File: config.mk
export PLATFORM = asap7
export DESIGN_NAME = uart_istek_hakemi
export DESIGN_NICKNAME = d
export VERILOG_FILES = /design/src/rtl/uart_istek_hakemi.sv
export SDC_FILE = /design/constraint.sdc
export NUM_CORES = 1
export LEC_CHECK = 0
export ABC_AREA = 0
export ABC_CLOCK_PERIOD_IN_PS = 750
export BUFFER_PORTS_ARGS = -buffer_cell BUFx2_ASAP7_75t_R
export CORE_MARGIN = 3
export CORE_UTILIZATION = 46
export CORNER = TC
export DETAILED_ROUTE_END_ITERATION = 10
export GPL_ROUTABILITY_DRIVEN = 0
export GPL_TIMING_DRIVEN = 0
export HOLD_SLACK_MARGIN = 10.0
export PLACE_DENSITY = 0.83
export SYNTH_ARGS = -nofsm -noshare
export SYNTH_HDL_FRONTEND = slang
export SYNTH_SLANG_ARGS = --single-unit
export TNS_END_PERCENT = 100
File: constraint.sdc
# times in ps, capacitances in fF
create_clock -name clk_i -period 750 [get_ports clk_i]
set_input_delay 112.5 -clock clk_i [delete_from_list [all_inputs] [get_ports clk_i]]
set_output_delay 112.5 -clock clk_i [all_outputs]
set_load 2 [all_outputs]
File: src/rtl/uart_istek_hakemi.sv
// Two-port round-robin arbiter in front of the UART request/response port.
// One transaction outstanding at a time; a local ACK is issued on UART timeout.

`ifndef ADRES_BIT
`define ADRES_BIT 32
`endif
`ifndef VERI_BIT
`define VERI_BIT 32
`endif
`ifndef TL_A_BITS
`define TL_A_BITS 16
`endif
`ifndef TL_D_BITS
`define TL_D_BITS 8
`endif
`ifndef TL_D_OP_MSB
`define TL_D_OP_MSB 2
`endif
`ifndef TL_D_OP_LSB
`define TL_D_OP_LSB 0
`endif
`ifndef TL_OP_ACK
`define TL_OP_ACK 3'd1
`endif

module uart_istek_hakemi #(
  parameter int ZAMAN_ASIMI = 1024,
  parameter int SAYAC_BIT   = 11
) (
  input  logic                  clk_i,
  input  logic                  rst_i,
  input  logic [`ADRES_BIT-1:0] m0_adres_i,
  input  logic [`VERI_BIT-1:0]  m0_veri_i,
  input  logic [`TL_A_BITS-1:0] m0_tilefields_i,
  input  logic                  m0_gecerli_i,
  output logic                  m0_hazir_o,
  output logic [`VERI_BIT-1:0]  m0_veri_o,
  output logic [`TL_D_BITS-1:0] m0_tilefields_o,
  output logic                  m0_gecerli_o,
  input  logic                  m0_hazir_i,
  input  logic [`ADRES_BIT-1:0] m1_adres_i,
  input  logic [`VERI_BIT-1:0]  m1_veri_i,
  input  logic [`TL_A_BITS-1:0] m1_tilefields_i,
  input  logic                  m1_gecerli_i,
  output logic                  m1_hazir_o,
  output logic [`VERI_BIT-1:0]  m1_veri_o,
  output logic [`TL_D_BITS-1:0] m1_tilefields_o,
  output logic                  m1_gecerli_o,
  input  logic                  m1_hazir_i,
  output logic [`ADRES_BIT-1:0] cek_adres_o,
  output logic [`VERI_BIT-1:0]  cek_veri_o,
  output logic [`TL_A_BITS-1:0] cek_tilefields_o,
  output logic                  cek_gecerli_o,
  input  logic                  cek_hazir_i,
  input  logic [`VERI_BIT-1:0]  uart_veri_i,
  input  logic [`TL_D_BITS-1:0] uart_tilefields_i,
  input  logic                  uart_gecerli_i,
  output logic                  uart_hazir_o,
  output logic                  zaman_asimi_o
);

  typedef enum logic [1:0] {BOSTA, ISTEK, YANIT_BEKLE, YEREL_YANIT} durum_t;

  durum_t                durum_q, durum_d;
  logic                  oncelik_q, oncelik_d;
  logic                  sahip_q, sahip_d;
  logic [SAYAC_BIT-1:0]  sayac_q, sayac_d;
  logic [`ADRES_BIT-1:0] adres_q, adres_d;
  logic [`VERI_BIT-1:0]  veri_q, veri_d;
  logic [`TL_A_BITS-1:0] tl_q, tl_d;

  logic                  kazanan;
  logic                  sahip_hazir;
  logic                  yanit_gecerli;
  logic [`VERI_BIT-1:0]  yanit_veri;
  logic [`TL_D_BITS-1:0] yanit_tl;

  always_ff @(posedge clk_i or posedge rst_i) begin
    if (rst_i) begin
      durum_q   <= BOSTA;
      oncelik_q <= 1'b0;
      sahip_q   <= 1'b0;
      sayac_q   <= '0;
      adres_q   <= '0;
      veri_q    <= '0;
      tl_q      <= '0;
    end else begin
      durum_q   <= durum_d;
      oncelik_q <= oncelik_d;
      sahip_q   <= sahip_d;
      sayac_q   <= sayac_d;
      adres_q   <= adres_d;
      veri_q    <= veri_d;
      tl_q      <= tl_d;
    end
  end

  // Grant logic is gated by reset so outputs take their idle values immediately.
  always_comb begin
    durum_d       = durum_q;
    oncelik_d     = oncelik_q;
    sahip_d       = sahip_q;
    sayac_d       = sayac_q;
    adres_d       = adres_q;
    veri_d        = veri_q;
    tl_d          = tl_q;
    m0_hazir_o    = 1'b0;
    m1_hazir_o    = 1'b0;
    uart_hazir_o  = 1'b1;
    zaman_asimi_o = 1'b0;
    yanit_gecerli = 1'b0;
    yanit_veri    = '0;
    yanit_tl      = '0;
    kazanan       = (m0_gecerli_i && m1_gecerli_i) ? oncelik_q : m1_gecerli_i;
    sahip_hazir   = sahip_q ? m1_hazir_i : m0_hazir_i;
    if (!rst_i) begin
      case (durum_q)
        BOSTA: begin
          if (m0_gecerli_i || m1_gecerli_i) begin
            m0_hazir_o = ~kazanan;
            m1_hazir_o = kazanan;
            sahip_d    = kazanan;
            oncelik_d  = ~oncelik_q;
            adres_d    = kazanan ? m1_adres_i      : m0_adres_i;
            veri_d     = kazanan ? m1_veri_i       : m0_veri_i;
            tl_d       = kazanan ? m1_tilefields_i : m0_tilefields_i;
            durum_d    = ISTEK;
          end
        end
        ISTEK: begin
          if (cek_hazir_i) begin
            sayac_d = '0;
            durum_d = YANIT_BEKLE;
          end
        end
        YANIT_BEKLE: begin
          uart_hazir_o  = sahip_hazir;
          yanit_gecerli = uart_gecerli_i;
          yanit_veri    = uart_veri_i;
          yanit_tl      = uart_tilefields_i;
          // A completion in the last counted cycle wins over the timeout.
          if (uart_gecerli_i && sahip_hazir) begin
            durum_d = BOSTA;
          end else if (sayac_q == SAYAC_BIT'(ZAMAN_ASIMI - 1)) begin
            zaman_asimi_o = 1'b1;
            durum_d       = YEREL_YANIT;
          end else begin
            sayac_d = sayac_q + 1'b1;
          end
        end
        YEREL_YANIT: begin
          yanit_gecerli = 1'b1;
          yanit_tl[`TL_D_OP_MSB:`TL_D_OP_LSB] = `TL_OP_ACK;
          if (sahip_hazir) begin
            durum_d = BOSTA;
          end
        end
        default: durum_d = BOSTA;
      endcase
    end
  end

  assign cek_gecerli_o    = (durum_q == ISTEK);
  assign cek_adres_o      = adres_q;
  assign cek_veri_o       = veri_q;
  assign cek_tilefields_o = tl_q;

  assign m0_gecerli_o    = yanit_gecerli & ~sahip_q;
  assign m1_gecerli_o    = yanit_gecerli & sahip_q;
  assign m0_veri_o       = sahip_q ? '0 : yanit_veri;
  assign m1_veri_o       = sahip_q ? yanit_veri : '0;
  assign m0_tilefields_o = sahip_q ? '0 : yanit_tl;
  assign m1_tilefields_o = sahip_q ? yanit_tl : '0;

endmodule

==> flow_metrics.py, run 1 <==
metrics = {
    "layout": {
        "syn_to_final_growth_pct": 46.4,
        "finalInstanceArea_um2": 117,
        "layout.cells.non_filler": 1161,
        "fin_nets": 1271,
        "drive_gt1_share_pct": 52.0,
        "diodes": 0,
    },
    "clocking": {
        "cts_resized": 0,
        "cts-htree-levels": 3,
        "cts.hold.buffers_added": 0,
        "cts_buffers": 9,
        "clockBufferDepth": 2,
        "clock_sinks": 95,
        "clkTransAtPathRegs_ps": 30,
        "cts_root_buffer": "BUFx4",
        "cts_setup_buffers": 0,
        "cts_tree": "done",
        "clkLatencyLatePin_ps": 68,
    },
    "logic_synthesis": {
        "netlist_area_um2": 79.8,
        "synth_top_area_share_pct": 45.1,
        "synthCells": 582,
        "ys_top_cells_by_area": "DFFASRHQNx1, AO222x2, AND3x1",
        "yosysWarnings": 1,
        "syn_avg_cell_area_um2": 0.137,
        "yosysSeqAreaShare_pct": 45.1,
        "yosysUniqueCellTypes": 28,
        "ys_seq_elements": 95,
        "yosysTopAreaCell": "DFFASRHQNx1",
    },
    "routing": {
        "wl_per_cell_um": 2.86,
        "wl_m3_mm": 1.28,
        "wl_m4_um": 671,
        "vias_per_cell": 6.86,
        "drc": 0,
        "ant_nets": 0,
        "wl_mm": 3.32,
        "drt-initial-drc-count": 161,
        "dr_total_vias": 7967,
        "wl_m2_um": 952,
        "firstDrtPassIters": 4,
    },
    "setup_path": {
        "cp_slowest_cell": "DFFASRHQNx1",
        "rr_endpoint": "sayac_q[6]$_DFFE_PP0P_",
        "reg2reg_from": "sayac_q[2]$_DFFE_PP0P_",
        "worstPathCellList": "BUFx2 > INVx1 > AND3x1 > BUFx2 > BUFx2 > AND3x1 > BUFx2",
        "crit_required_ps": 638,
        "path_max_fanout": 10,
        "path_class": "flip-flop to primary output",
        "cp-start-kind": "flip-flop",
        "critPathCaptureType": "primary output",
        "cpMostUsedCell": "BUFx2",
        "r2r_slack_ps": 387,
        "crit_arrival_ps": 389,
        "rr_worst_depth": 7,
        "slowest_delay_ps": 59,
    },
    "pwr": {
        "powerDensity_mw_per_mm2": 6650,
        "peakVddDrop_mv": 1.85,
        "p_leak_nw": 89.5,
    },
    "timing": {
        "tightest_slew_ps": 78.7,
        "period_share_pct": 66.8,
        "rsz0062_at_grt": "no",
        "fin_ws_ps": 249,
        "setup_violations": 0,
        "slew_headroom_pct": 75.4,
        "fmax_mhz": 2000,
        "fin_crit_ps": 501,
        "slew_viol_final": 0,
        "hold_violations": 0,
        "fin_skew_ps": 5.88,
    },
    "die": {
        "die_height_um": 19.2,
        "die_x_um": 19.2,
        "io_pins": 375,
        "dieArea_um2": 368,
        "start_util_pct": 47.9,
        "core_area_um2": 167,
        "num_rows": 47,
    },
    "global_routing": {
        "grt_usage_pct": 10.4,
        "grt_pass1_vias": 7323,
        "grt_pass1_wl_mm": 4.64,
        "overflow": 0,
        "grt_max_degree": 46,
    },
    "status": {
        "status": "finished, final reports clean",
    },
    "placement": {
        "placed_area_um2": 115,
        "place_ws_ps": 288,
        "port_buffers": 374,
        "dp_cells": 1146,
        "dp_hpwl_mm": 2.87,
    },
    "flow_run": {
        "drv_cap": 0,
    },
    "worst_hold_path": {
        "hp-class": "primary input to async pin",
    },
}
-- metal layers --
| layer | global-route usage [%] | share of wire, % | up-vias |
|---|---|---|---|
| M1 | - | - | 2891 |
| M2 | 18.1 | 29 | 4088 |
| M3 | 17.1 | 38 | 736 |
| M4 | 9.47 | 20 | 248 |
| M5 | 7.50 | 13 | 2 |
| M6 | 0 | 0 | 2 |
| M7 | 0 | 0 | - |
-- stage by stage --
step / hold slack (ps) / TNS (ps) / power [mW] / utilization, %
final: 53.0 / 0 / 0.777 / 70.2
after global routing: 50.3 / 0 / 0.808 / 70.2
after CTS: 50.5 / 0 / 0.782 / 70.2
after detailed placement: 58.0 / 0 / 0.701 / 69.0
after global placement: 57.5 / -3775 / 0.696 / 68.4
after floorplan: 56.0 / 0 / 0.551 / -
-- registers in the layout (all words and copies together), names as in the netlist --
signal and flops:
cek_veri_o 32, durum_q 2, sahip_q 1, sayac_q 11, cek_adres_o 32, cek_tilefields_o 16
oncelik_q 1
-- synthesized netlist by cell type --
library cell / count
AND2x2: 6
AND2x4: 1
AND3x1: 86
AND5x1: 1
AO21x1: 8
AO221x1: 1
AO221x2: 5
AO222x2: 47
AOI211x1: 2
AOI21x1: 35
BUFx2: 47
BUFx3: 1
BUFx6f: 2
DFFASRHQNx1: 95
INVx1: 134
NAND2x1: 38
NOR2x1: 4
OA211x2: 46
OA21x2: 4
OA31x2: 1
OAI21x1: 3
OAI22x1: 2
OR2x2: 2
OR3x1: 6
OR4x1: 1
OR5x1: 2
TIEHIx1: 1
XNOR2x2: 1
-- area by class of cell --
| class | instances | area [um2] |
|---|---|---|
| Buffer | 50 | 3.81 |
| Clock buffer | 9 | 0.919 |
| Clock inverter | 6 | 1.08 |
| Fill cell | 975 | 49.7 |
| Inverter | 134 | 5.89 |
| Multi-Input combinational cell | 302 | 34.1 |
| Sequential cell | 95 | 36.0 |
| Tap cell | 94 | 2.74 |
| Tie cell | 95 | 4.16 |
| Timing Repair Buffer | 376 | 28.1 |
-- critical path: cells and delay by family (launching register included) --
| kind | cells | cell delay, ps |
|---|---|---|
| buffers and inverters | 5 | 175 |
| DFF | 1 | 59 |
| and+or+nand+nor | 2 | 84 |
-- how the worst max path moves through the flow --
stage,start,end,cells after the start,slack [ps]
after CTS,durum_q[1]$_DFFE_PP0P_,m1_veri_o[25],7,250
after floorplan,rst_i,m0_tilefields_o[1],5,53
after global placement,rst_i,m1_veri_o[25],7,-84
final,durum_q[1]$_DFFE_PP0P_,m1_veri_o[28],7,249
after detailed placement,rst_i,m1_veri_o[25],7,288
after global routing,durum_q[1]$_DFFE_PP0P_,m1_veri_o[25],7,236
-- kinds of logic (layout without fill, tap and decap cells) --
group / after synthesis / after routing / synth area share, %
xor gates and xnor gates: 1 / 1 / 0.201
DFF: 95 / 95 / 45.1
other: 1 / 95 / 0.0548
and+or+nand+nor: 147 / 147 / 16.3
buffers and inverters: 184 / 575 / 12.1
AOI/OAI and AO/OA: 154 / 154 / 26.2
-- report_power, final --
| group | switching (mW) | internal [mW] |
|---|---|---|
| sequential | 0.0334 | 0.238 |
| combinational | 0.228 | 0.195 |
| clock | 0.0561 | 0.0274 |
-- cells in the final DEF, fill, tap and decap left out, drive strengths merged --
| cell | synthesis | routed |
|---|---|---|
| OA21 | 4 | 4 |
| OA31 | 1 | 1 |
| CKINVDC | 0 | 2 |
| AO221 | 6 | 6 |
| OR2 | 2 | 2 |
| NOR2 | 4 | 4 |
| OA211 | 46 | 46 |
| OR5 | 2 | 2 |
| OAI22 | 2 | 2 |
| OAI21 | 3 | 3 |
| DFFASRHQN | 95 | 95 |
| AO21 | 8 | 8 |
| AND3 | 86 | 86 |
| TIEHI | 1 | 95 |
| AO222 | 47 | 47 |
| BUF | 50 | 435 |
| AOI21 | 35 | 35 |
| AND5 | 1 | 1 |
| OR4 | 1 | 1 |
| NAND2 | 38 | 38 |
| AND2 | 7 | 7 |
| AOI211 | 2 | 2 |
| INV | 134 | 138 |
| OR3 | 6 | 6 |
| XNOR2 | 1 | 1 |
(Power assumes the default switching activity.)
==> inputs of run 2 (changes only) <==
Settings changed: ABC_CLOCK_PERIOD_IN_PS 750 to 420, CORE_UTILIZATION 46 to 41, PLACE_DENSITY 0.83 to 0.78.
Clock period 750 ps to 420 ps, I/O delays scaled along.
==> flow_metrics.py, run 2 (synthesized netlist as in run 1, its figures left out) <==
metrics = {
    "die": {
        "start_util_pct": 42.6,
        "io_pins": 375,
        "num_rows": 50,
        "die_height_um": 20.0,
        "dieArea_um2": 398,
        "core_area_um2": 187,
        "die_x_um": 20.0,
    },
    "layout": {
        "diodes": 0,
        "fin_nets": 1267,
        "layout_common_cells": "BUFx2, INVx1, DFFASRHQNx1, TIEHIx1, AND3x1",
        "layout_commonest_cell": "BUFx2",
        "final_util_pct": 61.8,
        "drive_gt1_share_pct": 52.0,
        "syn_to_final_growth_pct": 45.0,
    },
    "clocking": {
        "cts_tree": "done",
        "clkTransAtPathRegs_ps": 31,
        "cts_root_buffer": "BUFx4",
        "cts_buffers": 9,
        "cts_setup_buffers": 0,
        "clockBufferDepth": 2,
        "cts.hold.buffers_added": 0,
        "clkLatencyLatePin_ps": 66,
        "clock_sinks": 95,
        "cts-htree-levels": 3,
    },
    "timing": {
        "fin_skew_ps": 3.91,
        "hold_ws_ps": 15.9,
        "fin_crit_ps": 399,
        "hold_violations": 0,
        "slew_viol_final": 0,
        "fmax_mhz": 2510,
        "setup_violations": 0,
        "period_share_pct": 94.9,
        "setup_tns_ps": 0,
        "slew_headroom_pct": 35.8,
        "rsz0062_at_grt": "no",
        "tightest_slew_ps": 205,
    },
    "pwr": {
        "powerDensity_mw_per_mm2": 11900,
        "share_seq_of_total_power_pct": 35.1,
        "p_leak_nw": 87.8,
        "peakVddDrop_mv": 3.07,
        "power_switching_share_pct": 40.7,
        "switchingPower_mw": 0.561,
        "p_clk_share_pct": 10.4,
        "intPower_mw": 0.817,
        "finalPower_mw": 1.38,
        "power_frac_comb_pct": 54.5,
    },
    "setup_path": {
        "crit_required_ps": 357,
        "rr_worst_depth": 7,
        "path_class": "flip-flop to primary output",
        "r2r_slack_ps": 64,
        "crit_start": "durum_q[1]$_DFFE_PP0P_",
        "cp-start-kind": "flip-flop",
        "crit_arrival_ps": 336,
        "reg2reg_from": "sayac_q[0]$_DFFE_PP0P_",
        "critPathCaptureType": "primary output",
        "rr_endpoint": "sayac_q[1]$_DFFE_PP0P_",
        "path_max_fanout": 10,
        "endpoint": "m0_hazir_o",
    },
    "flow_run": {
        "drv_cap": 0,
    },
    "routing": {
        "drt-initial-drc-count": 338,
        "ant_nets": 0,
        "wl_mm": 3.36,
        "vias_per_cell": 6.74,
        "dr_total_vias": 7837,
        "firstDrtPassIters": 4,
        "drc": 0,
        "wl_per_cell_um": 2.89,
    },
    "global_routing": {
        "grt_pass1_vias": 7180,
        "grt_max_degree": 98,
        "grt_usage_pct": 9.75,
        "overflow": 0,
        "grt_pass1_wl_mm": 4.74,
    },
    "worst_hold_path": {
        "hp-class": "primary input to flip-flop",
        "whs_path_depth": 2,
    },
    "placement": {
        "port_buffers": 374,
        "dp_hpwl_mm": 2.88,
    },
    "status": {
        "status": "finished, final reports clean",
    },
}
run 2: power groups by stage:
stage | Combinational (mW) | Clock, mW | Sequential [mW]
floorplan | 0.499 | 0 | 0.485
global placement | 0.754 | 0 | 0.492
detailed placement | 0.759 | 0 | 0.492
CTS | 0.760 | 0.146 | 0.484
global route | 0.791 | 0.155 | 0.491
finish | 0.751 | 0.143 | 0.484
run 2: how the worst min path moves through the flow:
stage,from,to,slack (ps)
global placement,cek_adres_o[30]$_DFFE_PP0P_,cek_adres_o[30]$_DFFE_PP0P_,58
floorplan,cek_adres_o[25]$_DFFE_PP0P_,cek_adres_o[25]$_DFFE_PP0P_,56
CTS,m1_adres_i[15],cek_adres_o[15]$_DFFE_PP0P_,14
detailed placement,cek_tilefields_o[12]$_DFFE_PP0P_,cek_tilefields_o[12]$_DFFE_PP0P_,58
finish,m1_adres_i[1],cek_adres_o[1]$_DFFE_PP0P_,16
global route,m1_adres_i[1],cek_adres_o[1]$_DFFE_PP0P_,11
run 2: per-layer routing:
layer / wire length [um] / part of all wire (%) / up-vias / global-route usage, %
M1: - / - / 2883 / -
M2: 1000 / 30 / 4020 / 17.3
M3: 1230 / 37 / 730 / 15.1
M4: 749 / 22 / 204 / 10.1
M5: 376 / 11 / 0 / 6.76
M6: 0 / 0 / 0 / 0
M7: 0 / 0 / - / 0
run 2: through the flow:
step	area (um2)	instances	setup WS [ps]
6_report	116	1163	21.3
5_1_grt	116	1163	2.27
4_1_cts	116	1164	0.471
3_5_place_dp	114	1150	-57.4
3_3_place_gp	114	1150	-59.5
2_1_floorplan	84.0	676	34.5
run 2: critical path, cell delays in order, from the launching register on:
cell,delay (ps)
DFFASRHQNx1,58
BUFx2,33
NAND2x1,25
NOR2x1,22
OA21x2,32
AND2x2,28
BUFx2,33
BUFx2,31
run 2: cell type report:
class                      count  area, um2
fill                        1087       71.6
sequential                    95       36.0
multi-input combinational    302       34.1
timing repair buffer         374       27.3
inverter                     134       5.93
tie                           95       4.16
buffer                        48       3.67
tap                          100       2.92
clock buffer                   9      0.919
clock inverter                 6      0.758
run 2: timing repair:
item | in CTS | in global routing
gates cloned | 0 | 0
setup endpoints to repair | 79 | 2
hold endpoints to repair | 0 | 0
gates resized for setup | 4 | 1
==> inputs of run 3 (changes only) <==
Settings changed: CORE_UTILIZATION 41 to 31, PLACE_DENSITY 0.78 to default.
==> flow_metrics.py, run 3 (synthesized netlist as in run 1, its figures left out) <==
metrics = {
    "status": {
        "status": "finished, final reports clean",
    },
    "setup_path": {
        "path_max_fanout": 8,
        "cp-start-kind": "flip-flop",
        "path_class": "flip-flop to primary output",
        "worstPathCellList": "OR5x1 > BUFx3 > OR5x1 > AOI211x1 > BUFx2",
        "cp_top_family": "simple AND/OR/NAND/NOR gates",
        "critPathCaptureType": "primary output",
        "slowest_delay_ps": 78,
        "crit_arrival_ps": 331,
        "cpMostUsedCell": "OR5x1",
        "crit_required_ps": 357,
        "cp_slowest_cell": "DFFASRHQNx1",
        "critPathBufInv": 2,
    },
    "placement": {
        "placed_area_um2": 115,
        "dp_hpwl_mm": 2.96,
        "place_ws_ps": -68.0,
        "port_buffers": 374,
    },
    "die": {
        "io_pins": 375,
        "die_x_um": 22.0,
        "num_rows": 58,
        "dieArea_um2": 486,
        "start_util_pct": 31.9,
        "die_height_um": 22.0,
        "core_area_um2": 250,
    },
    "clocking": {
        "clkLatencyLatePin_ps": 67,
        "cts_buffers": 9,
        "clockBufferDepth": 2,
        "clock_sinks": 95,
        "cts-htree-levels": 3,
        "cts_tree": "done",
        "cts_root_buffer": "BUFx4",
        "clkTransAtPathRegs_ps": 36,
    },
    "pwr": {
        "p_leak_nw": 89.8,
        "powerDensity_mw_per_mm2": 11800,
        "peakVddDrop_mv": 4.71,
        "finalPower_mw": 1.39,
    },
    "worst_hold_path": {
        "hp-class": "primary input to flip-flop",
    },
    "global_routing": {
        "grt_pass1_vias": 7124,
        "grt_usage_pct": 8.19,
        "grt_pass1_wl_mm": 4.76,
        "grt_max_degree": 98,
        "overflow": 0,
    },
    "layout": {
        "finalInstanceArea_um2": 118,
        "drive_gt1_share_pct": 53.2,
        "fin_nets": 1292,
        "layout_commonest_cell": "BUFx2",
        "syn_to_final_growth_pct": 48.1,
        "diodes": 0,
        "layout_common_cells": "BUFx2, INVx1, DFFASRHQNx1, TIEHIx1, AND3x1",
    },
    "routing": {
        "wl_per_cell_um": 2.91,
        "vias_per_cell": 6.53,
        "ant_nets": 0,
        "drt-initial-drc-count": 113,
        "firstDrtPassIters": 4,
        "wl_mm": 3.51,
        "drc": 0,
        "dr_total_vias": 7872,
    },
    "timing": {
        "rsz0062_at_grt": "no",
        "hold_violations": 0,
        "tightest_slew_ps": 213,
        "slew_viol_final": 0,
        "setup_violations": 0,
        "setup_tns_ps": 0,
        "slew_headroom_pct": 33.6,
        "fin_crit_ps": 394,
        "fin_ws_ps": 26.3,
        "fin_skew_ps": 4.86,
        "hold_ws_ps": 13.3,
        "period_share_pct": 93.7,
        "fmax_mhz": 2540,
    },
    "flow_run": {
        "drv_cap": 0,
    },
}
-- run 3: power by group --
part	total [mW]	switching [mW]	internal, mW	leakage (nW)
logic	0.753	0.404	0.350	71.3
registers	0.484	0.0595	0.424	16.5
clock network	0.154	0.103	0.0504	1.95
-- run 3: what timing repair did --
action,4_1_cts,5_1_grt
gates resized for setup,4,2
hold buffers,0,26
endpoints found under the hold margin,0,25
setup endpoints to repair,80,3
setup buffers,0,0
-- run 3: stage by stage --
step	std cells	util, %
final	1205	47.2
after CTS	1180	46.5
after global placement	1166	45.8
after floorplan	676	-
after detailed placement	1166	45.8
after global routing	1205	47.2
-- run 3: layer usage --
layer,global-route usage (%),routed length (um),vias up,part of all wire [%]
M1,-,-,2934,-
M2,15.0,1080,4108,31
M3,12.4,1250,612,36
M4,8.57,787,218,22
M5,5.46,384,0,11
M6,0,0,0,0
M7,0,0,-,0
-- run 3: layout make-up --
cell class | instances | area (um2)
buffer | 47 | 3.62
clock buffer | 10 | 0.991
clock inverter | 6 | 0.846
fill | 1455 | 132
inverter | 134 | 5.93
multi-input combinational | 302 | 34.1
sequential | 95 | 36.0
tap | 116 | 3.38
tie | 95 | 4.16
timing repair buffer | 400 | 29.2
-- run 3: path summary, 6_finish.rpt --
kind | start | end | slack, ps | cells after the start
setup / recovery | sayac_q[0]$_DFFE_PP0P_ | zaman_asimi_o | 26 | 5
hold / removal | m0_adres_i[3] | cek_adres_o[3]$_DFFE_PP0P_ | 13 | 2
setup reg to reg | durum_q[0]$_DFFE_PP0P_ | cek_adres_o[6]$_DFFE_PP0P_ | 46 | 9
hold reg to reg | cek_veri_o[5]$_DFFE_PP0P_ | cek_veri_o[5]$_DFFE_PP0P_ | 56 | 1
max in group asynchronous | rst_i | cek_adres_o[22]$_DFFE_PP0P_ | 321 | 2
min in group asynchronous | rst_i | cek_veri_o[14]$_DFFE_PP0P_ | 31 | 2
